--- config.mk ---
export PLATFORM = asap7
export DESIGN_NAME = irrigacao_zonas
export DESIGN_NICKNAME = d
export VERILOG_FILES = /design/src/rtl/irrigacao_zonas.sv
export SDC_FILE = /design/constraint.sdc
export NUM_CORES = 1
export LEC_CHECK = 0
export BUFFER_PORTS_ARGS = -buffer_cell BUFx2_ASAP7_75t_R
export CORE_MARGIN = 1
export CORE_UTILIZATION = 30
export CORNER = BC
export CTS_CLUSTER_DIAMETER = 50
export DETAILED_ROUTE_END_ITERATION = 8
export PLACE_DENSITY_LB_ADDON = 0.1
export SETUP_SLACK_MARGIN = 50.0
export SYNTH_ARGS = -nofsm -noshare
export SYNTH_HDL_FRONTEND = slang
export SYNTH_SLANG_ARGS = --single-unit
export TNS_END_PERCENT = 5
--- constraint.sdc ---
# times in ps, capacitances in fF
create_clock -name CLOCK_50 -period 295 [get_ports CLOCK_50]
set_input_delay 44.25 -clock CLOCK_50 [delete_from_list [all_inputs] [get_ports CLOCK_50]]
set_output_delay 44.25 -clock CLOCK_50 [all_outputs]
set_load 2 [all_outputs]
--- src/rtl/irrigacao_zonas.sv ---
// irrigacao_zonas: debounced keys start a dawn/dusk cycle that waters enabled zones one at a time, in ascending order.
// Press pulse to valve open takes 2 cycles, with no backpressure. Defining CHUVA_EN adds a rain input that pauses watering.
module irrigacao_zonas #(
  parameter int ZONES         = 4,
  parameter int TICKS_PER_SEC = 50_000_000,
  parameter int DAWN_SECS     = 3,
  parameter int DUSK_SECS     = 6,
  parameter int DEB_CYCLES    = 1_000_000
) (
  input  logic                   CLOCK_50,
  input  logic                   reset,
  input  logic                   amanhecer,
  input  logic                   anoitecer,
  input  logic                   controle,
  input  logic [ZONES-1:0]       zone_en,
`ifdef CHUVA_EN
  input  logic                   chuva,
`endif
  output logic [ZONES-1:0]       valve,
  output logic [$clog2(ZONES):0] zona,
  output logic                   LEDG,
  output logic                   LEDR
);

  localparam int IW     = $clog2(ZONES) + 1;
  localparam int D_DAWN = DAWN_SECS * TICKS_PER_SEC;
  localparam int D_DUSK = DUSK_SECS * TICKS_PER_SEC;
  localparam int TW     = $clog2(D_DUSK + 1);
  localparam int CW     = $clog2(DEB_CYCLES + 1);
  localparam int NK     = 3;

  typedef enum logic [1:0] {IDLE, SELECT, WATER} state_t;

  // Key order: bit 2 controle, bit 1 anoitecer, bit 0 amanhecer.
  logic [NK-1:0] key_raw;
  logic [NK-1:0] sync1, sync2, deb, press;
  logic [CW-1:0] deb_cnt [NK];

  assign key_raw = {controle, anoitecer, amanhecer};

  always_ff @(posedge CLOCK_50) begin
    if (reset) begin
      sync1 <= '1;
      sync2 <= '1;
      deb   <= '1;
      press <= '0;
      for (int k = 0; k < NK; k++) deb_cnt[k] <= '0;
    end else begin
      sync1 <= key_raw;
      sync2 <= sync1;
      for (int k = 0; k < NK; k++) begin
        press[k] <= 1'b0;
        if (sync2[k] == deb[k]) begin
          deb_cnt[k] <= '0;
        end else if (deb_cnt[k] == CW'(DEB_CYCLES - 1)) begin
          deb[k]     <= sync2[k];
          deb_cnt[k] <= '0;
          press[k]   <= ~sync2[k];
        end else begin
          deb_cnt[k] <= deb_cnt[k] + CW'(1);
        end
      end
    end
  end

  logic rain_s;
`ifdef CHUVA_EN
  logic rain_s1;
  always_ff @(posedge CLOCK_50) begin
    if (reset) begin
      rain_s1 <= 1'b0;
      rain_s  <= 1'b0;
    end else begin
      rain_s1 <= chuva;
      rain_s  <= rain_s1;
    end
  end
`else
  assign rain_s = 1'b0;
`endif

  state_t        state, state_nx;
  logic [IW-1:0] idx, idx_nx;
  logic [TW-1:0] timer, timer_nx;
  logic          dusk, dusk_nx;
  logic [ZONES-1:0] en_sh;

  assign en_sh = zone_en >> idx;

  always_ff @(posedge CLOCK_50) begin
    if (reset) begin
      state <= IDLE;
      idx   <= '0;
      timer <= '0;
      dusk  <= 1'b0;
    end else begin
      state <= state_nx;
      idx   <= idx_nx;
      timer <= timer_nx;
      dusk  <= dusk_nx;
    end
  end

  always_comb begin
    state_nx = state;
    idx_nx   = idx;
    timer_nx = timer;
    dusk_nx  = dusk;
    unique case (state)
      IDLE: begin
        // Rain only blocks the scheduled keys; controle always starts a dusk-length cycle.
        if (press[2] || (!rain_s && (press[1] || press[0]))) begin
          state_nx = SELECT;
          idx_nx   = '0;
          dusk_nx  = press[2] | press[1];
        end
      end
      SELECT: begin
        if (press[2] || idx == IW'(ZONES)) begin
          state_nx = IDLE;
          idx_nx   = '0;
        end else if (!en_sh[0]) begin
          idx_nx = idx + IW'(1);
        end else begin
          timer_nx = dusk ? TW'(D_DUSK - 1) : TW'(D_DAWN - 1);
          state_nx = WATER;
        end
      end
      WATER: begin
        if (press[2]) begin
          state_nx = IDLE;
          idx_nx   = '0;
        end else if (!rain_s) begin
          if (timer == '0) begin
            idx_nx   = idx + IW'(1);
            state_nx = SELECT;
          end else begin
            timer_nx = timer - TW'(1);
          end
        end
      end
      default: state_nx = IDLE;
    endcase
  end

  assign valve = (state == WATER && !rain_s) ? (ZONES'(1) << idx) : '0;
  assign zona  = (state == WATER) ? (idx + IW'(1)) : '0;
  assign LEDG  = (state != IDLE);
  assign LEDR  = ~LEDG;

endmodule

Yosys cells after proc, flatten, opt, wreduce, memory -nomap -nowiden
Memory sizes are Yosys's and may differ from the RTL's.
Index checks and enable logic that the tools add are counted.
{"block": "classes", "addsub": 5, "n_mul": 0, "n_div": 0, "order_cmp": 0, "n_eq_ne": 17, "shift": 2, "n_mux": 64, "n_bitwise": 20, "n_reduce_logical": 18}
{"op": "20-bit two-way mux", "n": 9}
{"op": "29-bit two-way mux", "n": 5}
{"op": "20-bit by 1-bit adder with 20-bit output (second input constant)", "n": 3}
{"op": "20-bit == test (second input constant)", "n": 3}
{"op": "29-bit one-hot mux with 2 select lines", "n": 1}
{"op": "1-bit two-way mux", "n": 35}
{"op": "29-bit logical NOT", "n": 1}
{"op": "29-bit by 1-bit subtractor with 29-bit output (second input constant)", "n": 1}
{"op": "3-bit two-way mux", "n": 6}
{"op": "2-bit two-way mux", "n": 5}
{"op": "2-bit inequality test (second input constant)", "n": 5}
{"op": "1-bit inverter", "n": 10}
{"op": "1-bit bitwise OR", "n": 10}
{"op": "3-bit inequality test (second input constant)", "n": 3}
{"op": "3-bit one-hot mux with 3 select lines", "n": 1}
{"op": "3-bit OR reduction", "n": 3}
{"op": "2-bit AND reduction", "n": 4}
{"op": "2-bit one-hot mux with 3 select lines", "n": 1}
{"op": "5-bit AND reduction", "n": 1}
{"op": "4-bit two-way mux", "n": 1}
{"op": "4-bit AND reduction", "n": 1}
{"op": "2-bit nonzero test", "n": 2}
{"op": "1-bit by 3-bit left shift with 4-bit output (first input constant)", "n": 1}
{"op": "4-bit by 3-bit >> shifter with 1-bit output", "n": 1}
{"op": "other kinds (9)", "n": 13}
{"block": "word_totals", "reg_bits": 47, "latchBits": 0, "mem_bits_rw": 60, "mem_bits_ro": 0, "in_bits": 9, "elab_cells": 139, "memories": 1}
{"memory": "deb_cnt", "words": 3, "width": 20, "rd": 3, "rd_clocked_by_memory_dff": 0, "wr": 3, "line": "37", "text": "logic [CW-1:0] deb_cnt [NK];"}

Logic depth before layout (Yosys ltp)
Gate-level depths: netlist (run 1).
An unclocked memory read counts as a cell.
{"block": "depth", "word_depth": 8, "mapped_depth": 9}

Worst setup path after synthesis (run 1)
No wires, ideal clock.
{"block": "synth_timing", "path_kind": "register to register", "startpoint": "memory deb_cnt[1][0] in the netlist's numbering", "endpoint": "memory deb_cnt[1][19] in the netlist's numbering", "arrival_time_ps": 242.4, "required_time_ps": 280.1, "slack_ps": 37.7, "stages_incl_launch_ff": 8, "period_less_slack_ps": 257.3, "path_cell_list": "DFFHQNx1 > OR5x1 > OR5x1 > BUFx3 > OR4x1 > OR4x1 > XOR2x2 > AND2x4"}
{"element": "from (decl)", "line": "37"}

==> impl_metrics.csv, run 1 <==
group,metric,value,unit
run_status,outcome,"finished, final reports clean",
cells_and_area,final_net_count,603,
place,port-buffer-count,17,
synth,synth_sequential_area_ratio,41.7,%
clock_network,cts.clk_slew.worst_paths,29,ps
critical_path,critical_path.max_fanout,5,
route,wire_per_inst,1.96,µm
synth,main_combinational_cell_family_by_area_after_synthesis,"simple AND/OR/NAND/NOR gates",
floorplan,die_w,17.8,µm
sta,final_count_of_hold_timing_violations,0,
synth,netlist_top_cells_count,"107 x DFFHQNx1_ASAP7_75t_R, 63 x AND3x1_ASAP7_75t_R, 63 x NAND2x1_ASAP7_75t_R",
synth,synth-compound-area-share,14.2,%
clock_network,clk_path_buf_depth,2,
floorplan,std_cell_rows,58,
route,via_per_inst,6.95,
synth,synth-simple-area-share,35.5,%
floorplan,die_area,317,µm²
critical_path,path_class,"flip-flop to flip-flop",
sta,timing.fmax,4100,MHz
sta,timing.final.ws_setup,51.3,ps
floorplan,design.core.area,246,µm²
hold_path,holdCritPathClass,"input port to flip-flop",
global_routing,maximum_number_of_pins_on_one_net_before_global_route_repair,25,
sta,setup_viol,0,
sta,grt_setup_unrepaired,"true",
cells_and_area,antenna-diode-count,0,
synth,synth_fa_ha_area_share,0,%
clock_network,clock_sinks,107,
critical_path,critPathLaunchType,"flip-flop",
floorplan,die_y,17.8,µm
synth,netlist.top_cell.by_area,"DFFHQNx1_ASAP7_75t_R",
clock_network,cts_inserted_buffers,9,
sta,final.period_utilization,82.6,%
job,max_cap_violations,0,
synth,synth.most_common_cell,"DFFHQNx1_ASAP7_75t_R",
synth,synthDominantCellAreaShare,41.7,%
global_routing,grtUsageTotal,5.49,%
synth,yosysWarnings,1,
route,drcViolationCount,0,
synth,synth_xor_xnor_area_share,4.07,%
route,detailed_route_via_count,4972,
global_routing,grt_pass1_wl,2.29,mm
critical_path,timing.reg2reg.setup_slack,51,ps
sta,count_of_pins_over_their_slew_limit,0,
synth,synth.net_count,576,
power,finalPower,928,µW
clock_network,clock-root-buffer,"BUFx4_ASAP7_75t_R",
power,cell_pwr_density,11200,nW/µm²
critical_path,critical_path_endpoint_category,"flip-flop",
place,globalplace.congestion,0.514,
floorplan,start_util,30.4,%
route,first_iter_violations,152,
route,antenna_violating_nets_post_route,0,
sta,sum_of_negative_setup_slack,0,ps
synth,synth.lib_cells_used.distinct,32,
sta,worst_slew_margin_rel,68.4,%
clock_network,clk-insertion-delay-late,54,ps
critical_path,timing.critical_path.required,342,ps
global_routing,globalRoute.totalOverflow,0,
cells_and_area,area_added_between_synthesis_and_finish,10.6,%
synth,synth_area_leaders,"DFFHQNx1_ASAP7_75t_R 42%, AND3x1_ASAP7_75t_R 7.4%, NAND2x1_ASAP7_75t_R 7.4%",
place,dp_hpwl,982,µm
sta,tightest_slew,101,ps
place,detailedPlace.worstSlack,31.3,ps
synth,yosys_most_used_dff,"DFFHQNx1_ASAP7_75t_R",
power,ir_worst_vdd,4280,µV
floorplan,design.portCount,18,
route,detail_route.wirelength,1.40,mm
sta,finClkSkew,5.01,ps
sta,shortest_period_the_worst_path_allows,244,ps
synth,syn_area,74.8,µm²
power,power.leakage,0.0539,µW
synth,ys_ff_latch,107,
synth,synth_async_sr_flop_share,0,%
global_routing,first_global_vias,4699,
synth,synth_cells,567,
critical_path,worst_ep_arrival_time,291,ps
synth,average_size_of_a_mapped_cell,0.132,µm²
clock_network,tritoncts,"done",
cells_and_area,n_fill_cell,1148,
route,drt_first_pass_iters,3,
clock_network,htreeDepth,3,
cells_and_area,drive_above_1_share,28.2,%
[power by group]
group	switching (µW)	internal, µW	leakage (µW)
Clock	220	141	0.00175
Combinational	12.3	8.72	0.0347
Sequential	1.61	544	0.0175
[path summary, 6_finish.rpt]
path / startpoint / to / cells past startpoint
setup / recovery: deb_cnt[2][1] / deb_cnt[2][19] / 6
hold / removal: anoitecer / sync1[1] / 2
setup reg to reg: deb_cnt[2][1] / deb_cnt[2][19] / 6
hold reg to reg: sync1[1] / sync2[1] / 1
[layout make-up]
class / count / area, µm² / share of cell area [%]
multi-input combinational: 399 / 40.4 / 48.9
clock buffer: 10 / 1.36 / 1.64
clock inverter: 6 / 1.36 / 1.64
sequential: 107 / 31.2 / 37.8
inverter: 38 / 1.66 / 2.01
tap: 116 / 3.38 / 4.09
timing repair buffer: 39 / 3.30 / 3.98
[placed cells by master, fill, tap and decap left out, types with 10 or more instances in the layout]
| master | instances |
|---|---|
| AND2x2_ASAP7_75t_R | 29 |
| AND3x1_ASAP7_75t_R | 63 |
| AND4x1_ASAP7_75t_R | 30 |
| AO21x1_ASAP7_75t_R | 33 |
| AOI21x1_ASAP7_75t_R | 15 |
| BUFx2_ASAP7_75t_R | 18 |
| BUFx3_ASAP7_75t_R | 18 |
| DFFHQNx1_ASAP7_75t_R | 104 |
| INVx1_ASAP7_75t_R | 38 |
| NAND2x1_ASAP7_75t_R | 63 |
| OA211x2_ASAP7_75t_R | 16 |
| OA21x2_ASAP7_75t_R | 13 |
| OR2x2_ASAP7_75t_R | 25 |
| OR3x1_ASAP7_75t_R | 28 |
| OR4x1_ASAP7_75t_R | 11 |
| OR5x1_ASAP7_75t_R | 16 |
| XOR2x2_ASAP7_75t_R | 10 |
[logic make-up after synthesis]
kind of cell	count (synthesis)
buffers and inverters	61
XOR/XNOR	19
AND/OR/NAND/NOR	284
AO/OA/AOI/OAI	96
flip-flops	107
[state kept, by name, summed over array words and instances, names as in the netlist]
| name | flops |
|---|---|
| dusk | 1 |
| deb_cnt | 60 |
| sync1 | 3 |
| sync2 | 3 |
| deb | 3 |
| state | 2 |
| idx | 3 |
| timer | 29 |
| press | 3 |
[worst max-delay path, stage by stage (launching register included)]
cell and delay (ps):
DFFHQNx1_ASAP7_75t_R 50, OR5x1_ASAP7_75t_R 46, OR5x1_ASAP7_75t_R 39, OR4x1_ASAP7_75t_R 39, OR2x2_ASAP7_75t_R 24, XOR2x2_ASAP7_75t_R 24, AND2x2_ASAP7_75t_R 14
[through the flow]
stage | instances | utilization (%) | instance area, µm² | hold slack [ps]
2_1_floorplan | 567 | - | 74.8 | 30.4
3_3_place_gp | 689 | 32.0 | 78.8 | 30.6
3_5_place_dp | 689 | 32.0 | 78.8 | 30.7
4_1_cts | 712 | 33.4 | 82.2 | 0.678
5_1_grt | 715 | 33.6 | 82.7 | 3.06
6_report | 715 | 33.6 | 82.7 | 6.06
[what timing repair did]
action | 4_1_cts | 5_1_grt
resized for setup | 4 | 3
endpoints found under the setup margin | 28 | 37
setup buffers | 7 | 2
hold endpoints to repair | 0 | 1
hold buffers | 0 | 1
pin swaps | 3 | 0
[per-layer routing]
metal | vias to the layer above | global-route usage [%] | wire (µm)
M5 | 0 | 1.24 | 22
M6 | 0 | 0 | 0
M3 | 148 | 10.8 | 683
M2 | 2743 | 13.4 | 641
M1 | 2058 | - | -
M4 | 23 | 1.42 | 54
M7 | - | 0 | 0
Note: power is estimated with default switching activity, not from simulation.
==> inputs of run 2 (changes only) <==
clock period = 200 ps   (was 295 ps; I/O delays follow)
==> run 2 against run 1 <==
Net effect: the run now ends with setup timing unresolved; cell area is 16% higher; combinational power rose by 88%; non-clock buffer count is 141 higher; utilization increased by 5.5 points; critical path depth down 1; wire length grew 8.0%; cell count rose by 20%; sequential cell count did not move; setup slack got worse by 70 ps; hold slack lost 3.5 ps; critical endpoint is now zona[2].
==> impl_metrics.csv, run 2 (synthesized netlist as in run 1, its figures left out) <==
group,metric,value,unit
global_routing,groute.layer.m3.usage,11.9,%
cells_and_area,layout_top_registers,"deb_cnt (60), timer (29)",
floorplan,design.portCount,18,
clock_network,clk_path_buf_depth,2,
place,detailedPlace.worstSlack,-31.0,ps
route,wirelength_m2,687,µm
clock_network,clk-insertion-delay-late,53,ps
critical_path,timing.critical_path.required,170,ps
route,detailed_route_via_count,5476,
clock_network,clock_sinks,107,
power,cell_pwr_density,14300,nW/µm²
sta,timing.fmax,4580,MHz
route,antenna_violating_nets_post_route,0,
sta,worst_slew_margin_rel,87.8,%
route,detail_route.wirelength,1.51,mm
power,share_seq_of_total_power,58.4,%
floorplan,std_cell_rows,58,
cells_and_area,mostFrequentLayoutCells,"149 x BUFx3_ASAP7_75t_R, 107 x DFFHQNx1_ASAP7_75t_R, 62 x AND3x1_ASAP7_75t_R, 62 x NAND2x1_ASAP7_75t_R, 34 x INVx1_ASAP7_75t_R",
sta,shortest_period_the_worst_path_allows,218,ps
cells_and_area,mostFrequentLayoutCell,"BUFx3_ASAP7_75t_R",
power,finalPower,1380,µW
floorplan,die_y,17.8,µm
cells_and_area,drive_above_1_share,43.0,%
sta,grt_setup_unrepaired,"true",
route,drcViolationCount,0,
global_routing,grt_use_m4,1.22,%
global_routing,global_route.usage.m2,13.8,%
route,m3_wire_len,746,µm
route,first_iter_violations,95,
power,internal_power,1030,µW
sta,count_of_pins_over_their_slew_limit,0,
place,placed_cell_area,91.0,µm²
run_status,outcome,"complete, but fails checks",
floorplan,start_util,30.4,%
critical_path,path_class,"flip-flop to output port",
clock_network,cts_inserted_buffers,9,
route,via_per_inst,6.40,
route,wire_per_inst,1.77,µm
clock_network,htreeDepth,3,
sta,setup_viol,73,
route,drt_first_pass_iters,4,
sta,timing.final.ws_setup,-18.4,ps
global_routing,maximum_number_of_pins_on_one_net_before_global_route_repair,21,
sta,final_count_of_hold_timing_violations,0,
power,ir_worst_vdd,4460,µV
place,globalplace.congestion,0.531,
cells_and_area,antenna-diode-count,0,
route,routed-wl-m4,55,µm
cells_and_area,layout.core_utilization,39.1,%
sta,tightest_slew,39.2,ps
run_status,failed_checks,"setup timing",
power,power.switching_fraction,25.2,%
power,total_switching_power,348,µW
sta,final.period_utilization,109,%
cells_and_area,final_net_count,744,
job,max_cap_violations,0,
place,port-buffer-count,17,
power,power.leakage,0.0759,µW
place,dp_hpwl,1.12,mm
global_routing,globalRoute.totalOverflow,0,
floorplan,die_area,317,µm²
critical_path,worst_ep_arrival_time,188,ps
hold_path,holdCritPathClass,"input port to flip-flop",
floorplan,design.core.area,246,µm²
clock_network,tritoncts,"done",
global_routing,first_global_vias,5387,
cells_and_area,largest-register,"deb_cnt",
global_routing,globalRoute.busiestLayer,"M2",
clock_network,clock-root-buffer,"BUFx4_ASAP7_75t_R",
critical_path,critical_path_endpoint_category,"output port",
power,power_frac_clock,38.8,%
sta,finClkSkew,5.52,ps
cells_and_area,largest_register_ffs,60,
cells_and_area,area_added_between_synthesis_and_finish,28.6,%
floorplan,die_w,17.8,µm
power,comb_power_share,2.9,%
global_routing,grt_pass1_wl,2.45,mm
global_routing,grtUsageTotal,5.86,%
critical_path,critPathLaunchType,"flip-flop",
cells_and_area,final_design_area_excluding_fillers,96.3,µm²
clock_network,cts.clk_slew.worst_paths,28,ps
critical_path,critical_path.max_fanout,4,
cells_and_area,n_fill_cell,1177,
## run 2: cell types whose count changed in the layout (fill, tap and decap cells not counted), sizes merged
cell	delta
BUF	+141
## run 2: power by group through the flow
stage               Clock, µW  Sequential (µW)  Combinational, µW
floorplan                   0              838               23.1
global placement            0              837               37.4
detailed placement          0              837               37.7
CTS                       546              804               39.9
global route              570              805               41.8
finish                    534              804               39.7
## run 2: final cells by class
class	instances	area (µm²)	share of cell area [%]
timing repair buffer	180	16.5	17.2
tap	116	3.38	3.51
clock inverter	6	1.28	1.33
inverter	38	1.72	1.79
clock buffer	10	1.36	1.41
multi-input combinational	399	40.8	42.4
sequential	107	31.2	32.4
## run 2: metrics by stage
stage | instances | setup TNS (ps) | hold WS, ps
after detailed placement | 820 | -882 | 30.9
after CTS | 852 | -669 | 1.05
after global routing | 856 | -1290 | 0.257
final | 856 | -659 | 2.59
after floorplan | 567 | -1992 | 30.4
after global placement | 820 | -826 | 30.9
## run 2: repair_timing
action / CTS / global route
pin swaps: 63 / 33
setup endpoints to repair: 109 / 109
gates cloned: 0 / 1
hold buffers: 5 / 0
resized for setup: 24 / 9
setup buffers: 11 / 3
hold endpoints to repair: 3 / 0
## run 2: critical path, stage by stage (launching register included)
cell	delay, ps
DFFHQNx1_ASAP7_75t_R	49
BUFx3_ASAP7_75t_R	22
NOR2x2_ASAP7_75t_R	10
XNOR2x2_ASAP7_75t_R	25
AND2x2_ASAP7_75t_R	14
BUFx3_ASAP7_75t_R	14
## run 2: path summary, 6_finish.rpt
kind,startpoint,end,slack [ps],cells past startpoint
max,idx[1],zona[2],-18,5
min,amanhecer,sync1[0],3,3
max reg2reg,timer[22],timer[6],-17,8
min reg2reg,sync1[0],sync2[0],32,1
## run 2: layer usage
metal  part of all wire, %  vias to the layer above
M4                     3.6                       18
M5                     1.5                        0
M6                       0                        0
M7                       0                        -
M3                      49                      143
M1                       -                     2340
M2                      45                     2975
==> inputs of run 3 (changes only) <==
ABC_AREA = 1   (was unset)
CORE_ASPECT_RATIO = 1.1   (was unset)
==> run 3 against run 2 <==
Net effect: largest power group unchanged; setup slack better by 3.9 ps; the flow still finishes with violations (setup timing); highest routed layer unchanged; largest cell class unchanged; clock skew down 1.1 ps; sequential share of layout area down 2.0 points; cell area up 6.8%; utilization down 2.7 points.
==> impl_metrics.csv, run 3 <==
group,metric,value,unit
hold_path,holdCritPathClass,"input port to flip-flop",
cells_and_area,largest-register,"deb_cnt",
sta,finClkSkew,4.40,ps
sta,grt_setup_unrepaired,"true",
synth,netlist.top_cell.by_area,"DFFHQNx1_ASAP7_75t_R",
route,routed-wl-m4,42,µm
global_routing,maximum_number_of_pins_on_one_net_before_global_route_repair,21,
cells_and_area,layout.core_utilization,36.4,%
sta,worst_slew_margin_rel,74.1,%
route,via_per_inst,5.86,
sta,timing.final.ws_setup,-14.5,ps
synth,synth.most_common_cell,"NAND2x1_ASAP7_75t_R",
synth,yosys_most_used_dff,"DFFHQNx1_ASAP7_75t_R",
sta,final_count_of_hold_timing_violations,0,
sta,count_of_pins_over_their_slew_limit,0,
global_routing,first_global_vias,5600,
critical_path,crit-reg2reg-launch,"idx[0]",
synth,synth.net_count,715,
cells_and_area,mostFrequentLayoutCell,"NAND2x1_ASAP7_75t_R",
synth,synthDominantCellAreaShare,36.3,%
place,detailedPlace.worstSlack,-5.11,ps
cells_and_area,final_net_count,826,
critical_path,critical_path_launch_point,"idx[0]",
synth,synth_sequential_area_ratio,36.3,%
global_routing,globalRoute.totalOverflow,0,
cells_and_area,area_added_between_synthesis_and_finish,19.6,%
critical_path,critical-path-slowest-cell,"DFFHQNx2_ASAP7_75t_R",
synth,yosysWarnings,1,
power,power.leakage,0.0739,µW
sta,sum_of_negative_setup_slack,-279,ps
floorplan,std_cell_rows,65,
clock_network,clk_path_buf_depth,2,
clock_network,clock_sinks,107,
sta,final.period_utilization,107,%
sta,timing.fmax,4660,MHz
clock_network,tritoncts,"done",
critical_path,timing.critical_path.cells,"BUFx3, BUFx3, NAND2x2, AOI21x1, OAI21x1, NOR2x2, BUFx6f, AO21x1, BUFx6f, AOI221x1",
clock_network,htreeDepth,3,
critical_path,cp_num_buf_inv,4,
route,m3_wire_len,776,µm
route,drcViolationCount,0,
route,wire_per_inst,1.59,µm
route,detailed_route_via_count,5575,
synth,syn_area,85.9,µm²
clock_network,cts_inserted_buffers,9,
cells_and_area,antenna-diode-count,0,
sta,hold_slack,12.9,ps
synth,average_size_of_a_mapped_cell,0.122,µm²
power,ir_worst_vdd,3940,µV
route,detail_route.wirelength,1.51,mm
power,cell_pwr_density,12900,nW/µm²
critical_path,critPathTopFamily,"buffers and inverters",
floorplan,design.portCount,18,
cells_and_area,mostFrequentLayoutCells,"110 x NAND2x1_ASAP7_75t_R, 105 x DFFHQNx1_ASAP7_75t_R, 93 x INVx1_ASAP7_75t_R",
cells_and_area,drive_above_1_share,30.4,%
clock_network,clk-insertion-delay-late,52,ps
critical_path,critical_path_endpoint_category,"flip-flop",
place,dp_hpwl,1.16,mm
global_routing,grtUsageTotal,5.43,%
synth,ys_ff_latch,107,
synth,synth_async_sr_flop_share,0,%
sta,setup_viol,37,
cells_and_area,layout_top_registers,"deb_cnt (60), timer (29)",
floorplan,die_w,18.1,µm
sta,tightest_slew,82.8,ps
synth,netlist_top_cells_count,"119 x NAND2x1_ASAP7_75t_R, 107 x DFFHQNx1_ASAP7_75t_R, 102 x INVx1_ASAP7_75t_R",
floorplan,die_y,19.7,µm
floorplan,start_util,30.4,%
job,max_cap_violations,0,
critical_path,timing.critical_path.slowest_cell_delay,55,ps
critical_path,worst_ep_arrival_time,255,ps
sta,shortest_period_the_worst_path_allows,214,ps
run_status,failed_checks,"setup timing",
route,antenna_violating_nets_post_route,0,
route,first_iter_violations,62,
place,globalplace.congestion,0.522,
hold_path,min_from,"reset",
cells_and_area,largest_register_ffs,60,
floorplan,design.core.area,282,µm²
route,wirelength_m2,660,µm
run_status,outcome,"complete, but fails checks",
place,port-buffer-count,17,
synth,synth_cells,706,
clock_network,clock-root-buffer,"BUFx4_ASAP7_75t_R",
global_routing,grt_pass1_wl,2.54,mm
critical_path,critical_path.max_fanout,7,
synth,synth.lib_cells_used.distinct,29,
critical_path,critPathLaunchType,"flip-flop",
synth,synth_area_leaders,"DFFHQNx1_ASAP7_75t_R 36%, NAND2x1_ASAP7_75t_R 12%, NOR2x1_ASAP7_75t_R 9.3%",
critical_path,timing.reg2reg.setup_slack,-14,ps
floorplan,die_area,358,µm²
critical_path,path_class,"flip-flop to flip-flop",
clock_network,cts.clk_slew.worst_paths,24,ps
route,drt_first_pass_iters,3,
critical_path,timing.critical_path.required,240,ps
==> run 3: cell types whose count changed after synthesis, sizes merged, moves of 14 or more <==
| cell | delta |
|---|---|
| NOR2 | +87 |
| INV | +66 |
| NAND2 | +60 |
| AOI21 | +28 |
| OR3 | -27 |
| AND4 | -20 |
| OA211 | -16 |
| OR5 | -16 |
| OR2 | -15 |
| XOR2 | +14 |
==> run 3: final timing paths <==
kind / end / cells after the start
setup reg to reg: timer[14] / 10
setup / recovery: timer[14] / 10
hold reg to reg: sync2[1] / 1
hold / removal: timer[5] / 3
==> run 3: cells by family (layout without fill, tap and decap cells) <==
| kind of cell | after synthesis | count (layout) | synth area share (%) |
|---|---|---|---|
| flops | 107 | 107 | 36.3 |
| buf+inv | 123 | 239 | 7.37 |
| compound gates | 106 | 106 | 13.9 |
| xor+xnor | 29 | 29 | 5.41 |
| simple gates | 341 | 341 | 37.0 |
==> run 3: where the power goes <==
part           internal, µW  switching (µW)  leakage, µW
clock network           202             276      0.00142
logic                  16.7            22.0       0.0551
registers               802            2.00       0.0174
==> run 3: tightest hold or removal path, delay by kind of cell <==
family | cells | cell delay, ps
AOI/OAI and AO/OA | 1 | 9
buffers and inverters | 2 | 36
==> run 3: metal layers <==
layer	track usage [%]	share of wire [%]	up-vias
M1	-	-	2447
M2	12.1	44	3010
M3	11.5	51	89
M4	1.29	2.8	29
M5	1.40	2.2	0
M6	0	0	0
M7	0	0	-
==> run 3: metrics by stage <==
| stage | cells | instance area (µm²) | total power (µW) |
|---|---|---|---|
| CTS | 951 | 102 | 1340 |
| detailed placement | 915 | 96.9 | 872 |
| finish | 952 | 103 | 1320 |
| global placement | 915 | 96.9 | 871 |
| floorplan | 706 | 85.9 | 861 |
| global route | 952 | 103 | 1360 |
==> run 3: final cells by class <==
type	count	area, µm²
clock buffer	13	1.57
clock inverter	3	0.219
fill	1376	180
inverter	104	4.75
multi-input combinational	476	49.9
sequential	107	31.2
tap	130	3.79
timing repair buffer	119	11.3
==> run 3: what timing repair did <==
item / in CTS / in global routing
pin swaps: 80 / 62
resized for setup: 50 / 8
endpoints found under the hold margin: 5 / 0
setup buffers: 13 / 1
endpoints found under the setup margin: 109 / 109
hold buffers: 7 / 0
